$ cat src/rtl/pipelined_carry_adder_pkg.sv
// Shared definitions for pipelined_carry_adder: stage-count helper, segment type,
// and a width-check macro that stops elaboration when WIDTH is not a multiple of SEG_W.
`ifndef PIPE_CARRY_ADDER_PKG_SV
`define PIPE_CARRY_ADDER_PKG_SV

`define PIPE_CARRY_ADDER_WIDTH_CHECK(W, S) \
    if (((W) % (S)) != 0) begin : g_width_check \
        $error("pipelined_carry_adder: WIDTH must be a multiple of SEG_W"); \
    end

package pipe_carry_adder_pkg;

    localparam int unsigned SEG_W_DEFAULT = 32'd4;

    typedef logic [SEG_W_DEFAULT-1:0] seg_t;

    function automatic int unsigned stages(input int unsigned width, input int unsigned seg_w);
        return width / seg_w;
    endfunction

endpackage

`endif

$ cat src/rtl/pipelined_carry_adder_rca_segment.sv
// rca_segment: combinational SEG_W-bit ripple-carry adder used once per pipeline stage.
module rca_segment
    import pipe_carry_adder_pkg::*;
#(
    parameter int unsigned SEG_W = SEG_W_DEFAULT
) (
    input  logic [SEG_W-1:0] a,
    input  logic [SEG_W-1:0] b,
    input  logic             ci,
    output logic [SEG_W-1:0] s,
    output logic             co
);

    logic [SEG_W:0] c;

    assign c[0] = ci;

    for (genvar i = 0; i < SEG_W; i++) begin : g_bit
        assign s[i]   = a[i] ^ b[i] ^ c[i];
        assign c[i+1] = (a[i] & b[i]) | (c[i] & (a[i] ^ b[i]));
    end

    assign co = c[SEG_W];

endmodule

$ cat src/rtl/pipelined_carry_adder.sv
// pipelined_carry_adder: WIDTH-bit add/subtract split into SEG_W-bit ripple stages with
// valid/ready handshakes. Define PIPE_CARRY_ADDER_OVF_EN to add the signed-overflow output ovf.
module pipelined_carry_adder
    import pipe_carry_adder_pkg::*;
#(
    parameter int unsigned WIDTH = 32'd16,
    parameter int unsigned SEG_W = 32'd4
) (
    input  logic             clk,
    input  logic             rst_n,
    input  logic             in_valid,
    output logic             in_ready,
    input  logic [WIDTH-1:0] a,
    input  logic [WIDTH-1:0] b,
    input  logic             cin,
    input  logic             sub,
    output logic             out_valid,
    input  logic             out_ready,
    output logic [WIDTH-1:0] sum,
    output logic             cout
`ifdef PIPE_CARRY_ADDER_OVF_EN
    ,
    output logic             ovf
`endif
);

    localparam int STAGES = int'(stages(WIDTH, SEG_W));
    localparam int LAST   = STAGES - 1;

    `PIPE_CARRY_ADDER_WIDTH_CHECK(WIDTH, SEG_W)

    logic              en;
    logic [STAGES-1:0] v_r;
    logic [STAGES-1:0] c_r;
    logic [WIDTH-1:0]  a_r [STAGES];
    logic [WIDTH-1:0]  b_r [STAGES];
    logic [WIDTH-1:0]  s_r [STAGES];

    logic [STAGES-1:0] v_in;
    logic [STAGES-1:0] c_in;
    logic [STAGES-1:0] c_nxt;
    logic [WIDTH-1:0]  a_in  [STAGES];
    logic [WIDTH-1:0]  b_in  [STAGES];
    logic [WIDTH-1:0]  s_in  [STAGES];
    logic [WIDTH-1:0]  s_nxt [STAGES];

`ifdef PIPE_CARRY_ADDER_OVF_EN
    logic ovf_r;
`endif

    // A full output slot that is not being drained freezes the whole pipe.
    assign en       = !v_r[LAST] | out_ready;
    assign in_ready = en;

    for (genvar k = 0; k < STAGES; k++) begin : g_stage
        logic [SEG_W-1:0] seg_sum;
        logic             seg_co;

        if (k == 0) begin : g_first
            assign a_in[k] = a;
            assign b_in[k] = sub ? ~b : b;
            assign c_in[k] = sub ? ~cin : cin;
            assign s_in[k] = '0;
            assign v_in[k] = in_valid;
        end else begin : g_next
            assign a_in[k] = a_r[k-1];
            assign b_in[k] = b_r[k-1];
            assign c_in[k] = c_r[k-1];
            assign s_in[k] = s_r[k-1];
            assign v_in[k] = v_r[k-1];
        end

        rca_segment #(.SEG_W(SEG_W)) u_seg (
            .a  (a_in[k][k*SEG_W +: SEG_W]),
            .b  (b_in[k][k*SEG_W +: SEG_W]),
            .ci (c_in[k]),
            .s  (seg_sum),
            .co (seg_co)
        );

        // Segments at and above k are still zero, so OR drops the new segment in place.
        assign s_nxt[k] = s_in[k] | (WIDTH'(seg_sum) << (k * SEG_W));
        assign c_nxt[k] = seg_co;
    end

    // Stage registers: valid chain, carries, forwarded operands and skewed partial sums.
    always_ff @(posedge clk or negedge rst_n) begin
        if (!rst_n) begin
            v_r <= '0;
            c_r <= '0;
            for (int k = 0; k < STAGES; k++) begin
                a_r[k] <= '0;
                b_r[k] <= '0;
                s_r[k] <= '0;
            end
`ifdef PIPE_CARRY_ADDER_OVF_EN
            ovf_r <= 1'b0;
`endif
        end else if (en) begin
            v_r <= v_in;
            c_r <= c_nxt;
            for (int k = 0; k < STAGES; k++) begin
                a_r[k] <= a_in[k];
                b_r[k] <= b_in[k];
                s_r[k] <= s_nxt[k];
            end
`ifdef PIPE_CARRY_ADDER_OVF_EN
            ovf_r <= (a_in[LAST][WIDTH-1] == b_in[LAST][WIDTH-1]) &
                     (s_nxt[LAST][WIDTH-1] != a_in[LAST][WIDTH-1]);
`endif
        end
    end

    assign out_valid = v_r[LAST];
    assign sum       = s_r[LAST];
    assign cout      = c_r[LAST];
`ifdef PIPE_CARRY_ADDER_OVF_EN
    assign ovf       = ovf_r;
`endif

endmodule

$ cat config.mk
export PLATFORM = ihp-sg13g2
export DESIGN_NAME = pipelined_carry_adder
export DESIGN_NICKNAME = d
export VERILOG_FILES = /design/src/rtl/pipelined_carry_adder_pkg.sv /design/src/rtl/pipelined_carry_adder_rca_segment.sv /design/src/rtl/pipelined_carry_adder.sv
export SDC_FILE = /design/constraint.sdc
export NUM_CORES = 1
export LEC_CHECK = 0
export BUFFER_PORTS_ARGS = -buffer_cell sg13g2_buf_4
export CORE_MARGIN = 17
export CORE_UTILIZATION = 50
export DETAILED_ROUTE_END_ITERATION = 10
export HOLD_SLACK_MARGIN = 0.12
export PLACE_DENSITY = 0.78
export SYNTH_ARGS = -nofsm -noshare
export SYNTH_HDL_FRONTEND = slang
export SYNTH_HIERARCHICAL = 1
export SYNTH_SLANG_ARGS = --single-unit
export TNS_END_PERCENT = 20
$ cat constraint.sdc
create_clock -name clk -period 1.76 [get_ports clk]
set_input_delay 0.264 -clock clk [delete_from_list [all_inputs] [get_ports clk]]
set_output_delay 0.264 -clock clk [all_outputs]
set_load 0.05 [all_outputs]
==> results list, run 1 <==
* Outcome: finished with violations
- Failing checks: fanout limit
* WS Path Type: flip-flop to output port
* Global-route usage over all layers: 6.064%
- In this run the number of H-tree levels came out at 4.
* WP data required: 1.50 ns
- The detailed router finished its first iteration with 124 violations.
- Final RePlAce weighted congestion: 0.4997
- The first global-routing pass estimated 17.70 mm of wire.
* Fraction of synthesized cell area in xor and xnor cells: 8.921%
* Initial core utilization: 52.41%
* Max-fanout violation count: 1
- The portion of synthesized area spent on multiplexers is 21.62%.
* Antenna diode count: 0
- Fraction of final layout cells sized beyond drive strength 1: 18.54%
- The filler cells instantiated in the layout total 710.
* Startpoint kind of the worst setup timing path: flip-flop
* Port Buffers: 56
- Sequential fraction of the synthesis area: 58.99%
- Clock-pin slew was measured on the worst setup and hold paths at 0.03 ns.
- Floorplan die width: 160.3 um
- Site Rows: 32
- Using the TritonRoute via totals, the vias-per-cell ratio works out to 5.913.
* Count of instances resized after the clock tree is built: 0
- Number of buffers created by CTS: 17
- Summing every instance area after synthesis gives 7972 um2.
- Number of design rule violations left after detail routing: 0
* Count of clock tree sinks: 96
* Max transition margin: 90.78%
- VDD sags by at most 8.854 mV.
* Sort of element at the end of the critical path: output port
- Number of buffers on the longest clock path: 2
- The number of antenna violations at the first check in global routing is 0.
- Metal2 routing resource usage after global routing: 15.35%
* Synthesis-stage register bit count: 96
- Ratio of total power to cell area: 881.5 nW/um2
- Final net count: 466
* CTS root buf: sg13g2_buf_4
* Number of warnings issued by yosys: 7
- Compound-Gate Fraction of Synth Area: 3.548%
- Top-Level Pins: 57
- The synthesized netlist contains 17 unique library cells.
- Area fraction in and, or, nand and nor cells after synthesis: 2.959%
- Final worst-path cycle share: 75.43%
* Gate count after technology mapping: 311
- Transition time at the pin with the least slew margin: 0.2311 ns
* Total via count in the routed design: 2,519
- Average instance area after synthesis: 25.63 um2
- In this run the post-CTS setup repair buffer count came out at 0.
- For this design the static power due to leakage is 442.5 nW.
- Minimum clock period: 1.328 ns
* Worst-path maximum fanout: 8
- Arrival time worst endpoint: 1.06 ns
- The worst hold path belongs to the class input pin to flip-flop.
- Synthesized Nets: 349
- Global-route track usage on Metal4: 0%
- Vert. Die Dim: 160.3 um
- Clock latency of the later-clocked register in the worst-skew pair: 0.34 ns
- Clock tree from TritonCTS: built
- In this run the most used layer during global routing was Metal2.
* Peak Freq: 0.7532 GHz
* # placed instances: 395
* Vias in the first global route: 2,802
- The die covers 25,690 um2.
- Final sum of negative setup slack: 0 ns
- Placed wire-length estimate: 8.303 mm
* Drt pass-1 iters: 4
- Area of combinational cells with multiple inputs: 2954 um2
* Core footprint: 15,210 um2
* Final clock skew: 0.004281 ns
- Setup repair after global routing left no endpoint under its margin.
- The count of nets left with antenna violations once routing finished came out at 0.
- Max-cap violations in this run came to 0.
- Setup violations remaining at the end of the flow were counted as 0.
* Post-route insts no fill: 426
* Post-synthesis to final-layout area growth: 17.87%
- Global routing used 9.571% of the available Metal3 tracks.
* Pin count of the biggest net entering global routing: 17
* Final Hold Viols: 0
- Summed over all layers, the global routing overflow is 0.
- Tap cell count: 0
* Routed length per instance: 25.60 um
- Routed wire length: 10.91 mm
- Combinational family with the most area after synthesis: multiplexers
* Sequential Area: 4703 um2
- The final-report max-slew violation count was 0.
-- path summary, 6_finish.rpt --
| path | start | to | slack [ns] | cells past startpoint |
|---|---|---|---|---|
| max | v_r[3] | in_ready | 0.43 | 3 |
| min in group asynchronous | rst_n | a_in[47] | 0.50 | 2 |
| max in group asynchronous | rst_n | sum[10] | 0.71 | 4 |
| min | b[7] | b_in[39] | 0.18 | 3 |
| max reg2reg | b_in[12] | sum[15] | 0.67 | 6 |
| min reg2reg | v_r[2] | v_r[3] | 0.28 | 1 |
-- final cells by class --
class                   count  share of cell area (%)
multi-input cells         202                   31.43
repair buffers            111                   14.35
flip-flops and latches     96                   50.05
clock buffers              17                   4.171
-- stage by stage --
stage	utilization (%)	worst slack (ns)	hold slack [ns]	power, W	cell area, um2
after global placement	57.69	0.4740	0.2683	0.007034	8776
after floorplan	-	0.3738	0.2626	0.006564	7972
after detailed placement	57.69	0.4231	0.2728	0.007125	8776
after CTS	61.56	0.3921	0.1219	0.008331	9364
final	61.77	0.4324	0.1785	0.008283	9397
after global routing	61.77	0.3230	0.1555	0.008678	9397
-- cells in the final DEF, fill, tap and decap left out --
cell | synthesis | layout
sg13g2_and2_1 | 4 | 4
sg13g2_mux2_1 | 95 | 95
sg13g2_dfrbpq_1 | 96 | 96
sg13g2_buf_2 | 1 | 1
sg13g2_or2_1 | 4 | 4
sg13g2_dlygate4sd3_1 | 0 | 14
sg13g2_a21oi_1 | 4 | 4
sg13g2_buf_8 | 1 | 16
sg13g2_o21ai_1 | 16 | 16
sg13g2_nand2b_1 | 2 | 2
sg13g2_xnor2_1 | 28 | 28
sg13g2_xor2_1 | 21 | 21
sg13g2_nor2_1 | 4 | 4
sg13g2_a22oi_1 | 4 | 4
sg13g2_nand2_1 | 16 | 16
sg13g2_buf_1 | 0 | 39
sg13g2_buf_4 | 7 | 58
sg13g2_a21oi_2 | 4 | 4
-- cell usage after synthesis --
| master | n | area (um2) |
|---|---|---|
| sg13g2_buf_2 | 1 | 9.072 |
| sg13g2_a21oi_1 | 4 | 36.29 |
| sg13g2_or2_1 | 4 | 36.29 |
| sg13g2_a22oi_1 | 4 | 43.39 |
| sg13g2_a21oi_2 | 4 | 58.06 |
| sg13g2_and2_1 | 4 | 36.29 |
| sg13g2_nand2_1 | 16 | 116.1 |
| sg13g2_mux2_1 | 95 | 1724 |
| sg13g2_o21ai_1 | 16 | 145.2 |
| sg13g2_xnor2_1 | 28 | 406.4 |
| sg13g2_nor2_1 | 4 | 29.03 |
| sg13g2_buf_4 | 7 | 101.6 |
| sg13g2_nand2b_1 | 2 | 18.14 |
| sg13g2_buf_8 | 1 | 23.59 |
| sg13g2_buf_16 | 4 | 181.4 |
| sg13g2_dfrbpq_1 | 96 | 4703 |
| sg13g2_xor2_1 | 21 | 304.8 |
-- state kept, by name, summed over array words and instances, names as in the netlist --
name,flops
sum,16
a_in,24
b_in,24
s_in,24
v_r,4
c_r,4
-- worst max-delay path, stage by stage, from the launching register on --
cell and delay [ns]:
sg13g2_dfrbpq_1 0.18, sg13g2_nand2b_1 0.11, sg13g2_buf_1 0.24, sg13g2_buf_4 0.20
-- power by group --
| group | internal [W] | switching (W) | total [W] |
|---|---|---|---|
| combinational | 0.00136 | 0.00104 | 0.00240 |
| sequential | 0.00427 | 0.000429 | 0.00470 |
| clock | 0.000685 | 0.000494 | 0.00118 |
| total | 0.00632 | 0.00196 | 0.00828 |
-- layer usage --
metal   routed length [um]  part of all wire (%)  vias to the layer above
Metal2                6144                    56                     1117
Metal4                  39                  0.36                        0
Metal5                   0                     0                        -
Metal1                   -                     -                     1392
Metal3                4722                    43                       10
-- cells by family (layout without fill, tap and decap cells) --
| family | after synthesis | in the layout |
|---|---|---|
| XOR/XNOR | 49 | 49 |
| flip-flops | 96 | 96 |
| multiplexers | 95 | 95 |
| AO/OA/AOI/OAI | 28 | 28 |
| AND/OR/NAND/NOR | 30 | 30 |
| buffers and inverters | 13 | 128 |
-- what timing repair did --
action,in CTS,in global routing
hold buffers,12,2
endpoints found under the setup margin,0,0
hold endpoints to repair,13,2
Power figures use the tool's default switching activity.
==> run 2, diff against run 1 <==
Clock period 1.76 ns to 1.3 ns, I/O delays scaled along.
==> results list, run 2 (synthesis gave the netlist of run 1 again) <==
- Outcome: finished with violations
- Failing checks: fanout limit
- Entering global routing, the biggest net connects 17 pins.
- Post-route insts no fill: 434
* Minimum clock period: 1.116 ns
- In this run, the number of DRC markers left after iteration 0 of detailed routing was 94.
- The critical path in this run is classified as flip-flop to output port.
- # placed instances: 390
- CTS HTree Levels: 4
- Final worst-path cycle share: 85.88%
- Before antenna repair, the detailed router went through 4 iterations.
* Hold_sp: a[0]
* Combined buffer and inverter count along the critical path: 2
- Dividing the detail-routed wire length by the instance count gives 25.27 um.
- Arrival time worst endpoint: 0.92 ns
* WP data required: 1.11 ns
* Peak Freq: 0.8957 GHz
- Port Buffers: 56
- Final Hold Viols: 0
- Leaving out fill and tap cells, the most frequent cell in the layout is sg13g2_dfrbpq_1.
* Crit-path leading delay family: buffers and inverters
- Area enclosed by the die boundary: 25,690 um2
- The path class of the tightest hold or removal check is input pin to flip-flop.
- Max transition margin: 90.16%
- At the placement stage, the worst setup path has a slack of 0.04701 ns.
- Sort of element at the end of the critical path: output port
- Max capacitance violation total: 0
- The routed design has 10.97 mm of wire.
- Ordered cell list for the critical path: nand2b_1, buf_1, buf_4
- Counting cells, the worst reg-to-reg path comes to 5.
- RSZ-0062 raised after global routing: false
- Of all nets on the critical path, the largest fanout is 4.
* Post-synthesis to final-layout area growth: 20.57%
* Clock latency of the later-clocked register in the worst-skew pair: 0.33 ns
* Global-route usage over all layers: 6.114%
* Flop-to-flop setup slack: 0.21 ns
* Commonest non-fill, non-tap cells in the layout: sg13g2_dfrbpq_1 (96), sg13g2_mux2_1 (95), sg13g2_buf_4 (58)
* Final RePlAce weighted congestion: 0.4875
- Max-fanout violation count: 1
- The cell sitting at the root of the clock tree is a sg13g2_buf_4.
- Global routing finished with a remaining overflow of 0.
* Number of design rule violations left after detail routing: 0
- Placed wire-length estimate: 8.268 mm
- Across the VDD grid, the largest voltage drop is 18.90 mV.
- Wire length of the first global-routing pass: 17.96 mm
* Total of endpoints with negative setup slack in the final report: 0
- In this design, the stage delay of the slowest critical-path cell is 0.19 ns.
* Number of buffers on the longest clock path: 2
- From bottom edge to top edge, the die measures 160.3 um.
- Count of clock tree sinks: 96
- From left edge to right edge, the die measures 160.3 um.
- For the pin with the worst max-slew slack, the measured transition is 0.2466 ns.
* Fin. max-slew vios: 0
- Clock-pin slew of the registers on the worst-case setup and hold paths: 0.03 ns
* Fraction of final layout cells sized beyond drive strength 1: 20.74%
- Site Rows: 32
- For this design the static power due to leakage is 435.9 nW.
- Final net count: 474
- For this configuration, the core starts out at a cell density of 52.41%.
* Slowest cell on the critical path: sg13g2_dfrbpq_1
* Vias in the first global route: 2,847
* Worst flop-to-flop path endpoint: sum[1]
- Final clock skew: 0.003778 ns
- In the routed layout, each cell is associated on average with a via count of 5.885.
- Worst hold path cell count: 3
* Final sum of negative setup slack: 0 ns
* Clock tree from TritonCTS: built
- The worst setup path is launched from a flip-flop.
* Total via count in the routed design: 2,554
- Antenna violations before repair: 0
- Across all setup checks in the final design, the least slack found is 0.1836 ns.
* Tap cell count: 0
* Top-Level Pins: 57
* Reg-to-reg critical path startpoint: v_r[3]
- Gates resized during post-CTS repair numbered 0.
- Dividing total power by cell area gives a power density of 1170 nW/um2.
- Antenna Violating Nets Remaining: 0
- The number of antenna diodes in the final layout is 0.
- Worst Hold End: s_in[32]
- Counting the buffers created by CTS gives 17.
* Core footprint: 15,210 um2
- Hold is met by 0.1351 ns.
==> run 2: cell count changes in the layout (fill, tap and decap cells not counted), sizes merged <==
| cell | delta |
|---|---|
| dlygate4sd3 | +12 |
| buf | -4 |
==> run 2: worst max path at each step <==
| stage | cells after the start | endpoint | start |
|---|---|---|---|
| after floorplan | 9 | s_in[35] | sub |
| after global placement | 8 | s_in[35] | sub |
| after detailed placement | 7 | c_r[0] | sub |
| after CTS | 3 | in_ready | v_r[3] |
| after global routing | 6 | sum[15] | c_r[2] |
| final | 3 | in_ready | v_r[3] |
==> run 2: final cells by class <==
type	count	area [um2]
Sequential cell	96	4703
Timing Repair Buffer	119	1564
Multi-Input combinational cell	202	2954
Fill cell	678	5599
Clock buffer	17	391.9
==> run 2: per-stage QoR <==
stage	cell area, um2	util [%]	total power [W]
2_1_floorplan	7978	-	0.008888
3_3_place_gp	8787	57.76	0.009563
3_5_place_dp	8787	57.76	0.009667
4_1_cts	9613	63.19	0.01133
5_1_grt	9613	63.19	0.01180
6_report	9613	63.19	0.01125
==> run 2: routing by layer <==
metal	vias up	track usage, %	routed length (um)
Metal1	1402	-	-
Metal2	1146	15.99	6312
Metal3	6	9.261	4579
Metal4	0	0	74
Metal5	-	0	0
==> run 2: report_power, final <==
part	switching (W)	internal, W
registers	0.000565	0.00578
clock network	0.000676	0.000927
logic	0.00140	0.00189
total	0.00265	0.00860
==> run 2: what timing repair did <==
action / in CTS / in global routing
setup endpoints to repair: 1 / 0
hold buffers: 26 / 0
endpoints found under the hold margin: 28 / 0
setup buffers: 2 / 0
==> run 2: worst min-delay path: stages <==
cell            delay [ns]
sg13g2_buf_4          0.06
sg13g2_xnor2_1        0.06
sg13g2_mux2_1         0.11
